**config.mk**
```make
export PLATFORM = asap7
export DESIGN_NAME = axil_cmd_master
export DESIGN_NICKNAME = d
export VERILOG_FILES = /design/src/rtl/axil_cmd_master.sv
export SDC_FILE = /design/constraint.sdc
export NUM_CORES = 1
export LEC_CHECK = 0
export ABC_AREA = 1
export BUFFER_PORTS_ARGS = -buffer_cell BUFx2_ASAP7_75t_R
export CAP_MARGIN = 20
export CORE_ASPECT_RATIO = 2
export CORE_MARGIN = 2
export CORE_UTILIZATION = 30
export CORNER = BC
export DETAILED_ROUTE_END_ITERATION = 7
export GPL_ROUTABILITY_DRIVEN = 0
export PLACE_DENSITY = 0.56
export SYNTH_ARGS = -nofsm -noshare
export SYNTH_HDL_FRONTEND = slang
export SYNTH_SLANG_ARGS = --single-unit
```
**constraint.sdc**
```tcl
# times in ps, capacitances in fF
create_clock -name M_AXI_ACLK -period 495 [get_ports M_AXI_ACLK]
set_input_delay 0 -clock M_AXI_ACLK [delete_from_list [all_inputs] [get_ports M_AXI_ACLK]]
set_output_delay 0 -clock M_AXI_ACLK [all_outputs]
set_load 10 [all_outputs]
```
**src/rtl/axil_cmd_master.sv**
```systemverilog
// AXI4-lite initiator: one read or write per accepted command, result returned on a valid/ready port.
// All outputs are registered; a single transaction is in flight, AW and W handshake independently.
module axil_cmd_master #(
  parameter int C_M_AXI_ADDR_WIDTH = 4,
  parameter int C_M_AXI_DATA_WIDTH = 32
) (
  input  logic                              M_AXI_ACLK,
  input  logic                              M_AXI_ARESETN,
  input  logic                              cmd_valid,
  output logic                              cmd_ready,
  input  logic                              cmd_write,
  input  logic [C_M_AXI_ADDR_WIDTH-1:0]     cmd_addr,
  input  logic [C_M_AXI_DATA_WIDTH-1:0]     cmd_wdata,
  input  logic [C_M_AXI_DATA_WIDTH/8-1:0]   cmd_wstrb,
  output logic                              rsp_valid,
  input  logic                              rsp_ready,
  output logic [C_M_AXI_DATA_WIDTH-1:0]     rsp_rdata,
  output logic [1:0]                        rsp_resp,
  output logic [C_M_AXI_ADDR_WIDTH-1:0]     M_AXI_AWADDR,
  output logic                              M_AXI_AWVALID,
  input  logic                              M_AXI_AWREADY,
  output logic [C_M_AXI_DATA_WIDTH-1:0]     M_AXI_WDATA,
  output logic [C_M_AXI_DATA_WIDTH/8-1:0]   M_AXI_WSTB,
  output logic                              M_AXI_WAVLID,
  input  logic                              M_AXI_WREADY,
  input  logic [1:0]                        M_AXI_BRESP,
  input  logic                              M_AXI_BVALID,
  output logic                              M_AXI_BREADY,
  output logic [C_M_AXI_ADDR_WIDTH-1:0]     M_AXI_ARADDR,
  output logic                              M_AXI_ARVALID,
  input  logic                              M_AXI_ARREADY,
  input  logic [C_M_AXI_DATA_WIDTH-1:0]     M_AXI_RDATA,
  input  logic [1:0]                        M_AXI_RRESP,
  input  logic                              M_AXI_RVALID,
  output logic                              M_AXI_RREADY
);

  localparam int SW = C_M_AXI_DATA_WIDTH / 8;

  typedef enum logic [2:0] {IDLE, WRITE, WRESP, READ, RDATA, RESP} state_t;

  state_t state, next_state;

  logic aw_done, w_done;
  logic aw_fin, w_fin, cmd_fire, b_fire, r_fire;

  logic                          cmd_ready_d, rsp_valid_d;
  logic                          awvalid_d, wvalid_d, bready_d, arvalid_d, rready_d;
  logic                          aw_done_d, w_done_d;
  logic [C_M_AXI_ADDR_WIDTH-1:0] awaddr_d, araddr_d;
  logic [C_M_AXI_DATA_WIDTH-1:0] wdata_d, rdata_d;
  logic [SW-1:0]                 wstb_d;
  logic [1:0]                    resp_d;

  // A channel counts as finished if it handshook earlier or is handshaking now.
  assign aw_fin   = aw_done | (M_AXI_AWVALID & M_AXI_AWREADY);
  assign w_fin    = w_done  | (M_AXI_WAVLID & M_AXI_WREADY);
  assign cmd_fire = cmd_valid & cmd_ready;
  assign b_fire   = M_AXI_BVALID & M_AXI_BREADY;
  assign r_fire   = M_AXI_RVALID & M_AXI_RREADY;

  always_ff @(posedge M_AXI_ACLK or negedge M_AXI_ARESETN) begin
    if (!M_AXI_ARESETN) state <= IDLE;
    else                state <= next_state;
  end

  always_comb begin
    next_state = state;
    case (state)
      IDLE:    if (cmd_fire) next_state = cmd_write ? WRITE : READ;
      WRITE:   if (aw_fin && w_fin) next_state = WRESP;
      WRESP:   if (b_fire) next_state = RESP;
      READ:    if (M_AXI_ARVALID && M_AXI_ARREADY) next_state = RDATA;
      RDATA:   if (r_fire) next_state = RESP;
      RESP:    if (rsp_valid && rsp_ready) next_state = IDLE;
      default: next_state = IDLE;
    endcase
  end

  // Registered outputs are derived from the state being entered, so they line up with it.
  always_comb begin
    cmd_ready_d = (next_state == IDLE);
    awvalid_d   = (next_state == WRITE) && !aw_fin;
    wvalid_d    = (next_state == WRITE) && !w_fin;
    aw_done_d   = (next_state == WRITE) && aw_fin;
    w_done_d    = (next_state == WRITE) && w_fin;
    bready_d    = (next_state == WRESP);
    arvalid_d   = (next_state == READ);
    rready_d    = (next_state == RDATA);
    rsp_valid_d = (next_state == RESP);

    awaddr_d = M_AXI_AWADDR;
    wdata_d  = M_AXI_WDATA;
    wstb_d   = M_AXI_WSTB;
    araddr_d = M_AXI_ARADDR;
    rdata_d  = rsp_rdata;
    resp_d   = rsp_resp;

    if (state == IDLE && cmd_fire) begin
      if (cmd_write) begin
        awaddr_d = cmd_addr;
        wdata_d  = cmd_wdata;
        wstb_d   = cmd_wstrb;
      end else begin
        araddr_d = cmd_addr;
      end
    end

    if (state == WRESP && b_fire) begin
      rdata_d = '0;
      resp_d  = M_AXI_BRESP;
    end

    if (state == RDATA && r_fire) begin
      rdata_d = M_AXI_RDATA;
      resp_d  = M_AXI_RRESP;
    end
  end

  always_ff @(posedge M_AXI_ACLK or negedge M_AXI_ARESETN) begin
    if (!M_AXI_ARESETN) begin
      cmd_ready     <= 1'b0;
      rsp_valid     <= 1'b0;
      rsp_rdata     <= '0;
      rsp_resp      <= 2'b00;
      M_AXI_AWADDR  <= '0;
      M_AXI_AWVALID <= 1'b0;
      M_AXI_WDATA   <= '0;
      M_AXI_WSTB    <= '0;
      M_AXI_WAVLID  <= 1'b0;
      M_AXI_BREADY  <= 1'b0;
      M_AXI_ARADDR  <= '0;
      M_AXI_ARVALID <= 1'b0;
      M_AXI_RREADY  <= 1'b0;
      aw_done       <= 1'b0;
      w_done        <= 1'b0;
    end else begin
      cmd_ready     <= cmd_ready_d;
      rsp_valid     <= rsp_valid_d;
      rsp_rdata     <= rdata_d;
      rsp_resp      <= resp_d;
      M_AXI_AWADDR  <= awaddr_d;
      M_AXI_AWVALID <= awvalid_d;
      M_AXI_WDATA   <= wdata_d;
      M_AXI_WSTB    <= wstb_d;
      M_AXI_WAVLID  <= wvalid_d;
      M_AXI_BREADY  <= bready_d;
      M_AXI_ARADDR  <= araddr_d;
      M_AXI_ARVALID <= arvalid_d;
      M_AXI_RREADY  <= rready_d;
      aw_done       <= aw_done_d;
      w_done        <= w_done_d;
    end
  end

endmodule

```
# Yosys cells after proc, flatten, opt, wreduce, memory -nomap -nowiden
# Index checks and enable logic that the tools add are counted.
classes:
  multipliers: 0
  eq_ne: 10
  n_lt_le_gt_ge: 0
  n_mux: 12
  n_div: 0
  n_shift: 0
  addsub: 0
  bitwise_logic: 8
  reduce_logical: 17
ops:
  columns: ["op", "n"]
  rows:
  - ["two-way mux 32 bit", 2]
  - ["two-way mux 3 bit", 6]
  - ["one-hot mux 3 bit (6 select lines)", 1]
  - ["equality test 3 x 2 -> 1 bit, second input constant", 4]
  - ["equality test 3 bit, second input constant", 4]
  - ["logical AND 1 bit", 10]
  - ["equality test 3 x 1 -> 1 bit, second input constant", 2]
  - ["logical NOT 3 bit", 2]
  - ["two-way mux 2 bit", 3]
  - ["AND 1 bit", 5]
  - ["AND reduction 2 bit", 2]
  - ["logical NOT 1 bit", 2]
  - ["bitwise OR 1 bit", 2]
  - ["nonzero test 2 bit", 1]
  - ["inverter 1 bit", 1]
word_totals:
  output_inout_bits: 85
  memories: 0
  latchBits: 0
  inputBits: 86
  reg_bits: 90
  mem_bits_ro: 0
  mem_bits_rw: 0

# Logic depth before layout (Yosys ltp)
# Gate-level depths: netlist of run 1.
depth:
  word_depth: 7
  depth_mapped: 9
  ltp_nobuf: 9

# Worst setup path after synthesis of run 1
# OpenSTA, ideal clock, no wires.
synth_path:
  path_type: "flip-flop to flip-flop"
  start: "reg M_AXI_RREADY"
  end: "reg M_AXI_AWVALID"
  stages_incl_launch_ff: 9
  required_time_ps: 479.9
  setup_slack_ps: 295.1
  t_arrival_ps: 184.8
  n_path_buf: 0
  path_cell_list: "DFFASRHQNx1 INVx1 AND2x2 NAND2x2 NAND2x2 NOR2x2 NAND2x2 NAND3x2 NOR2x1"
synth_via:
  elab_chain_len: 5
synth_rtl:
  columns: ["element", "line_no", "source"]
  rows:
  - ["start: declaration", "35", "output logic M_AXI_RREADY"]
  - ["start signal: assignment", "150", "M_AXI_RREADY <= rready_d;"]
  - ["AND 1 bit", "60", "assign r_fire = M_AXI_RVALID & M_AXI_RREADY;"]
  - ["two-way mux 3 bit", "74", "RDATA: if (r_fire) next_state = RESP;"]
  - ["one-hot mux 3 bit (6 select lines)", "69", "case (state)"]
  - ["net next_state[0]", "42", "state_t state, next_state;"]
  - ["equality test 3 x 1 -> 1 bit", "83", "awvalid_d = (next_state == WRITE) && !aw_fin;"]
  - ["logical AND 1 bit", "83", null]
  - ["net awvalid_d", "48", "logic awvalid_d, wvalid_d, bready_d, arvalid_d, rready_d;"]
  - ["end signal: assignment", "143", "M_AXI_AWVALID <= awvalid_d;"]
  - ["end: declaration", "20", "output logic M_AXI_AWVALID,"]
# The timed path passes the listed nets, and every way through them passes these cells.
# A chain may end at the register's enable or synchronous reset.

# Worst setup path in the final report of run 1
layout_path:
  start: "reg state[1]"
  end: "reg M_AXI_AWADDR[1]"
layout_via:
  elab_chain_len: 3
layout_rtl:
  columns: ["element", "line_no", "source"]
  rows:
  - ["start: declaration", "42", null]
  - ["start signal: assignment", "64", "else state <= next_state;"]
  - ["logical NOT 3 bit", "99", "if (state == IDLE && cmd_fire) begin"]
  - ["logical AND 1 bit", "99", null]
  - ["AND reduction 2 bit (no line)", null, null]
  - ["end signal: assignment", "142", "M_AXI_AWADDR <= awaddr_d;"]
  - ["end: declaration", "19", "output logic [C_M_AXI_ADDR_WIDTH-1:0] M_AXI_AWADDR,"]
# Every way passes these cells.

==> results of run 1 <==
==> power by group through the flow <==
stage          sequential, mW  clock, mW  combinational, mW
2_1_floorplan           0.386          0              0.551
3_3_place_gp            0.396          0              0.679
3_5_place_dp            0.398          0              0.683
4_1_cts                 0.391      0.179              0.725
5_1_grt                 0.395      0.187              0.771
6_report                0.390      0.177              0.744
==> synth_stat cells <==
cell type / number
NOR2x2_ASAP7_75t_R: 2
NOR3x1_ASAP7_75t_R: 6
OAI22x1_ASAP7_75t_R: 2
NAND3x2_ASAP7_75t_R: 1
NAND2x1_ASAP7_75t_R: 12
AO21x1_ASAP7_75t_R: 45
NOR2x1_ASAP7_75t_R: 17
AND3x1_ASAP7_75t_R: 41
DFFASRHQNx1_ASAP7_75t_R: 90
OAI21x1_ASAP7_75t_R: 4
NAND2x2_ASAP7_75t_R: 5
INVx1_ASAP7_75t_R: 96
AND2x2_ASAP7_75t_R: 4
BUFx6f_ASAP7_75t_R: 2
BUFx2_ASAP7_75t_R: 22
AO32x1_ASAP7_75t_R: 32
NAND3x1_ASAP7_75t_R: 2
AOI21x1_ASAP7_75t_R: 1
INVx2_ASAP7_75t_R: 3
TIEHIx1_ASAP7_75t_R: 1
==> kinds of logic after synthesis <==
kind of cell / count (synthesis) / share of synthesized area (%)
buf+inv: 123 / 10.8
flops: 90 / 58.8
simple gates: 90 / 15.6
compound gates: 84 / 14.7
other cells: 1 / 0.0754
==> what timing repair did <==
action,in CTS,in global routing
setup buffers,0,0
hold endpoints to repair,128,114
hold buffers,158,120
==> final cells by class <==
| class | count | share of cell area, % |
|---|---|---|
| Timing Repair Buffer | 450 | 33.2 |
| Tie cell | 90 | 3.98 |
| Tap cell | 144 | 4.25 |
| Clock inverter | 1 | 0.0737 |
| Inverter | 99 | 4.42 |
| Clock buffer | 14 | 1.77 |
| Sequential cell | 90 | 34.5 |
| Multi-Input combinational cell | 174 | 17.8 |
==> flip-flops by register name, indices dropped and copies added (netlist names), 2 cells and up <==
| register | count |
|---|---|
| M_AXI_AWADDR | 4 |
| M_AXI_WDATA | 32 |
| rsp_resp | 2 |
| state | 3 |
| M_AXI_WSTB | 4 |
| rsp_rdata | 32 |
| M_AXI_ARADDR | 4 |
==> metrics by stage <==
| stage | utilization (%) | hold WS, ps |
|---|---|---|
| finish | 52.0 | 2.01 |
| global route | 52.0 | 1.14 |
| CTS | 47.4 | -29.8 |
| detailed placement | 40.4 | 15.3 |
| global placement | 40.4 | 15.0 |
| floorplan | - | -16.9 |
==> cells in the final DEF, fill, tap and decap left out <==
cell type / synthesis / routed
NOR2x2_ASAP7_75t_R: 2 / 2
BUFx12_ASAP7_75t_R: 0 / 1
AOI21x1_ASAP7_75t_R: 1 / 1
OAI21x1_ASAP7_75t_R: 4 / 4
AO32x1_ASAP7_75t_R: 32 / 32
NAND2x2_ASAP7_75t_R: 5 / 5
INVx1_ASAP7_75t_R: 96 / 96
DFFASRHQNx1_ASAP7_75t_R: 90 / 90
NOR3x1_ASAP7_75t_R: 6 / 6
NOR2x1_ASAP7_75t_R: 17 / 17
NAND2x1_ASAP7_75t_R: 12 / 12
NAND3x1_ASAP7_75t_R: 2 / 2
NAND3x2_ASAP7_75t_R: 1 / 1
BUFx8_ASAP7_75t_R: 0 / 3
OAI22x1_ASAP7_75t_R: 2 / 2
AND3x1_ASAP7_75t_R: 41 / 41
BUFx4_ASAP7_75t_R: 0 / 9
BUFx3_ASAP7_75t_R: 0 / 2
INVx2_ASAP7_75t_R: 3 / 3
AND2x2_ASAP7_75t_R: 4 / 4
AO21x1_ASAP7_75t_R: 45 / 45
INVx3_ASAP7_75t_R: 0 / 1
BUFx2_ASAP7_75t_R: 22 / 449
TIEHIx1_ASAP7_75t_R: 1 / 90
==> final timing paths <==
kind	startpoint	end	slack, ps	depth (start not counted)
worst max-delay path	state[1]$_DFF_PN0_	M_AXI_AWADDR[1]$_DFFE_PN0P_	177	7
worst min-delay path	M_AXI_AWREADY	M_AXI_AWVALID$_DFF_PN0_	2	6
worst max register to register	state[1]$_DFF_PN0_	M_AXI_AWADDR[1]$_DFFE_PN0P_	177	7
worst min register to register	M_AXI_WDATA[17]$_DFFE_PN0P_	M_AXI_WDATA[17]$_DFFE_PN0P_	48	2
max in group asynchronous	M_AXI_ARESETN	M_AXI_WDATA[0]$_DFFE_PN0P_	452	5
min in group asynchronous	M_AXI_ARESETN	state[0]$_DFF_PN0_	9	5
==> worst register-to-register path, stage by stage, from the launching register on <==
cell and delay, ps:
DFFASRHQNx1_ASAP7_75t_R 69, NAND2x2_ASAP7_75t_R 23, NOR2x1_ASAP7_75t_R 12, NAND2x1_ASAP7_75t_R 12
INVx1_ASAP7_75t_R 7, BUFx3_ASAP7_75t_R 31, NAND2x1_ASAP7_75t_R 107, AO21x1_ASAP7_75t_R 45
==> metal layers <==
| metal | up-vias | GRT usage [%] | wire length, um |
|---|---|---|---|
| M1 | 2203 | - | - |
| M2 | 2996 | 11.0 | 561 |
| M3 | 390 | 14.3 | 987 |
| M4 | 112 | 2.23 | 169 |
| M5 | 0 | 3.52 | 136 |
| M6 | 0 | 0 | 0 |
| M7 | - | 0 | 0 |
==> run summary, run 1 <==
Result of the run: complete, no violations
Total Routing Usage GR: 6.40%
Root buf cell: BUFx4_ASAP7_75t_R
Crit-path slowest cell: NAND2x1_ASAP7_75t_R
Synthesized area per cell: 0.150 um^2
Bufs on Longest Clock Path: 2
Max transition margin: 29.9%
DR vias: 5701
Total global routing overflow: 0
Post-layout worst setup margin: 177 ps
Power share of the clock group: 13.5%
Global-route wire length before repair: 2680 um
Minimum clock period after layout: 318 ps
Synth-to-layout area growth: 70.4%
Clock transition at the register clock pins on the worst setup and hold paths after CTS: 19 ps
Buf/Inv on CP: 2
Number of antenna-violating nets in the routed design: 0
Number of distinct library cells after synthesis: 20
Slowest Stage Delay on Critical Path: 105 ps
Iteration count of the initial detailed-routing pass: 4
Net load switching power: 0.642 mW
Core outline area: 190 um^2
Number of fillers in the final layout: 983
Total of flip-flops plus latches after synthesis: 90
CTS tree: done
Count of input and output buffers: 170
Setup clock skew after layout: 3.69 ps
Final standard cell area without fillers: 98.9 um^2
Setup-failing EPs final: 0
Ys Warns: 1
Static Leak: 47.1 nW
Post-detailed-route via-to-cell ratio: 5.37
Sw Share: 48.9%
Share of the synthesized area in the top cell type: 58.8%
Cells traversed along the worst timing path: NAND2x2 > NOR2x1 > NAND2x1 > INVx1 > BUFx3 > NAND2x1 > AO21x1
H-Tree Depth: 3
Number of cells produced by synthesis: 388
Final routed wire length divided by cell count: 1.75 um
Initial DRC count: 84
Crit-path most repeated cell: NAND2x1_ASAP7_75t_R
Placed Instances: 769
Part of the power in combinational logic: 56.8%
CP Launch Type: flop
Cell internal pwr: 0.670 mW
Antenna cells: 0
Total die area: 327 um^2
Sequential cell area: 34.1 um^2
Placed inst area: 76.8 um^2
CTS buffer count: 9
Post-route insts no fill: 1062
Sequential share of power: 29.8%
Number of nets in the final layout: 1000
Share of layout cells above drive strength 1: 52.3%
Width of the die: 13.8 um
Worst hold-check path type: primary input to flop
Seq/Total Area, Yosys: 58.8%
Total negative slack: 0 ps
Critical path's top delay family: simple AND/OR/NAND/NOR gates
Final cycle utilization of the critical path: 64.3%
Setup WS pre-CTS: 176 ps
Quantity of gates resized following cts: 0
Number of global-route vias before repair: 5258
Initial core utilization: 30.5%
Number of rows created at floorplan: 72
Clock sink count: 90
Ports placed on the boundary: 171
Kind of critical path: flop to flop
Worst Setup End Kind: flop
Biggest area consumer among synthesized cells: DFFASRHQNx1_ASAP7_75t_R
Post-synthesis instance area: 58.0 um^2
Worst voltage drop across the vdd grid: 3.34 mV
Slew at the pin with the worst max-slew slack: 224 ps
Setup repair after global routing missed its margin: no
Count of pins over their slew limit: 0
Max Fclk: 3140 MHz
Max-cap viol count: 0
Worst-path maximum fanout: 41
Post-detail-place hpwl: 1280 um
Data arrival, critical path: 354 ps
Largest net degree at the start of global routing: 47
Die Height: 23.7 um
Total power: 1.31 mW
Synth area leaders: DFFASRHQNx1_ASAP7_75t_R (59%), INVx1_ASAP7_75t_R (7.2%), AO21x1_ASAP7_75t_R (6.8%)
DRC: 0
Area occupied by multi-input gates: 17.6 um^2
Wire length reported by the detailed router: 1850 um
Power density relative to cell area: 13300 nW/um^2
Req. time, crit path: 530 ps
Clock latency reported for the late side of the worst-skew pair: 49 ps
Number of hold violations in the final report: 0
Power figures use the tool's default switching activity.
==> run 2: changes to the inputs <==
- clock period: 495 -> 301 ps (I/O delays scaled with it)
==> run 2 against run 1 <==
  * Via count rose by 0.46%
  * Final area grew 0.31%
  * Register-to-register slack lost 150 ps
  * Die area did not move
  * First-iteration DRC count increased by 110%
  * Combinational power up 64%
  * Power grew 64%
  * Final cell count grew 0.28%
  * Flip-flop and latch count is the same
  * Global-route usage increased by 0.063 points
  * Critical endpoint is now rsp_rdata[11]$_DFFE_PN0P_
==> run summary, run 2 (synthesis results as in run 1) <==
Setup WS pre-CTS: 52.1 ps (-124 ps)
Crit-path slowest cell: DFFASRHQNx1_ASAP7_75t_R
Number of antenna-violating nets in the routed design: 0 (unchanged)
Total negative slack: 0 ps (unchanged)
Worst voltage drop across the vdd grid: 5.50 mV (+65%)
Iteration count of the initial detailed-routing pass: 4 (unchanged)
Global-route wire length before repair: 2700 um (+0.86%)
Wire length on M3: 995 um (+0.81%)
Max transition margin: 67.8% (+38 points)
CP Launch Type: flop
Post-detailed-route via-to-cell ratio: 5.38 (+0.17%)
Quantity of gates resized following cts: 0 (unchanged)
Slew at the pin with the worst max-slew slack: 103 ps (-121 ps)
Kind of critical path: flop to flop
Data arrival, critical path: 307 ps (-47 ps)
M4 Use GR: 2.59% (+0.36 points)
Antenna cells: 0 (unchanged)
Largest net degree at the start of global routing: 49 (+4.3%)
Total M4 wirelength after detailed routing: 174 um (+3.0%)
DRC: 0 (unchanged)
Die Height: 23.7 um (unchanged)
Number of hold violations in the final report: 0 (unchanged)
Initial DRC count: 178 (+110%)
Width of the die: 13.8 um (unchanged)
Setup-failing EPs final: 0 (unchanged)
Req. time, crit path: 337 ps (-194 ps)
Number of rows created at floorplan: 72 (unchanged)
M3 Track Usage GR: 14.2% (-0.12 points)
Max-cap viol count: 0 (unchanged)
Post-detail-place hpwl: 1320 um (+2.8%)
Number of nets in the final layout: 1002 (+0.20%)
Sequential cell area: 34.1 um^2 (unchanged)
Final routed wire length divided by cell count: 1.77 um (+1.1%)
Crit-path most repeated cell: NAND2x2_ASAP7_75t_R
Clock latency reported for the late side of the worst-skew pair: 48 ps (about the same)
Total die area: 327 um^2 (unchanged)
Count of pins over their slew limit: 0 (unchanged)
Total global routing overflow: 0 (unchanged)
Core outline area: 190 um^2 (unchanged)
Total Routing Usage GR: 6.47% (+0.063 points)
Share of layout cells above drive strength 1: 52.4% (+0.16 points)
Buf/Inv on CP: 2 (unchanged)
Number of global-route vias before repair: 5135 (-2.3%)
Result of the run: complete, no violations
Area occupied by multi-input gates: 17.6 um^2 (unchanged)
CTS tree: done
Clock sink count: 90 (unchanged)
H-Tree Depth: 3 (unchanged)
Wire length reported by the detailed router: 1880 um (+1.4%)
Leading cell types in the layout, fill and taps excluded: BUFx2_ASAP7_75t_R (448), INVx1_ASAP7_75t_R (96), DFFASRHQNx1_ASAP7_75t_R (90), TIEHIx1_ASAP7_75t_R (90), AO21x1_ASAP7_75t_R (45)
CTS buffer count: 9 (unchanged)
Clock transition at the register clock pins on the worst setup and hold paths after CTS: 20 ps (about the same)
Root buf cell: BUFx4_ASAP7_75t_R
Post-CTS Setup Bufs: 0 (unchanged)
Final cycle utilization of the critical path: 90.1% (+26 points)
Total power: 2.15 mW (+64%)
Worst hold-check path type: primary input to flop
Critical path's top delay family: simple AND/OR/NAND/NOR gates
Static Leak: 47.5 nW (+0.89%)
Number of fillers in the final layout: 998 (+1.5%)
Worst Setup End Kind: flop
Initial core utilization: 30.5% (unchanged)
Setup repair after global routing missed its margin: no
Busiest metal layer after global routing: M3
Registers with the most flip-flops: M_AXI_WDATA (32), rsp_rdata (32)
Max Fclk: 3690 MHz (+17%)
Worst-case hold slack: 1.58 ps (-0.432 ps)
Global routing usage on M2: 10.7% (-0.29 points)
Ports placed on the boundary: 171 (unchanged)
Bufs on Longest Clock Path: 2 (unchanged)
Setup clock skew after layout: 3.42 ps (-0.266 ps)
Cells traversed along the worst timing path: NAND2x2 > NOR2x2 > NAND2x2 > NAND2x2 > INVx2 > AO32x1 > BUFx2
M2 Routed Length: 558 um (-0.53%)
Synth-to-layout area growth: 70.9%
Power density relative to cell area: 21700 nW/um^2 (+64%)
Post-layout worst setup margin: 29.7 ps (-147 ps)
Most common cell after layout, fill and taps aside: BUFx2_ASAP7_75t_R
Count of input and output buffers: 170 (unchanged)
Setup slack of the most critical reg-to-reg path: 30 ps (-147 ps)
Minimum clock period after layout: 271 ps (-47.2 ps)
Slowest Stage Delay on Critical Path: 69 ps (-36 ps)
DR vias: 5727 (+0.46%)
CTS hold repair buffers: 159 (+0.63%)
Worst-path maximum fanout: 33 (-20%)
-- run 2: changes by cell type in the layout (fill, tap and decap cells not counted) --
cell / delta
BUFx2_ASAP7_75t_R: -1
BUFx3_ASAP7_75t_R: +1
BUFx6f_ASAP7_75t_R: +2
BUFx8_ASAP7_75t_R: -1
INVx3_ASAP7_75t_R: +1
INVx5_ASAP7_75t_R: +1
-- run 2: final cells by class --
type | instances | share of cell area (%)
Sequential cell | 90 | 34.4
Tap cell | 144 | 4.23
Clock buffer | 13 | 1.59
Clock inverter | 3 | 0.250
Timing Repair Buffer | 452 | 33.4
Inverter | 99 | 4.41
Tie cell | 90 | 3.97
Multi-Input combinational cell | 174 | 17.8
-- run 2: path summary, 6_finish.rpt --
| check | start | to | cells past startpoint |
|---|---|---|---|
| worst max-delay path | state[1]$_DFF_PN0_ | rsp_rdata[11]$_DFFE_PN0P_ | 7 |
| worst min-delay path | M_AXI_WREADY | M_AXI_WAVLID$_DFF_PN0_ | 6 |
| worst max register to register | state[1]$_DFF_PN0_ | rsp_rdata[11]$_DFFE_PN0P_ | 7 |
| worst min register to register | M_AXI_AWADDR[3]$_DFFE_PN0P_ | M_AXI_AWADDR[3]$_DFFE_PN0P_ | 2 |
| max in group asynchronous | M_AXI_ARESETN | M_AXI_WDATA[3]$_DFFE_PN0P_ | 5 |
| min in group asynchronous | M_AXI_ARESETN | M_AXI_ARADDR[2]$_DFFE_PN0P_ | 5 |
-- run 2: power by group --
part	total (mW)	switching [mW]	internal (mW)
sequential	0.641	0.0694	0.571
combinational	1.22	0.837	0.386
clock	0.288	0.154	0.134
-- run 2: tightest hold or removal path, stage by stage --
cell and delay, ps:
BUFx2_ASAP7_75t_R 10, BUFx2_ASAP7_75t_R 11, BUFx2_ASAP7_75t_R 12, INVx1_ASAP7_75t_R 5, OAI21x1_ASAP7_75t_R 15, NOR2x1_ASAP7_75t_R 10
-- run 2: per-layer routing --
metal  up-vias  share of wire, %
M3         382                53
M4         117               9.3
M7           -              0.21
M6           2                 0
M2        3016                30
M5           2               7.8
M1        2208                 -
-- run 2: through the flow --
| step | instance area [um^2] | utilization, % | instances |
|---|---|---|---|
| 6_report | 99.2 | 52.2 | 1065 |
| 5_1_grt | 99.2 | 52.2 | 1065 |
| 4_1_cts | 90.6 | 47.7 | 947 |
| 3_5_place_dp | 77.2 | 40.6 | 772 |
| 3_3_place_gp | 77.2 | 40.6 | 772 |
| 2_1_floorplan | 61.9 | - | 477 |
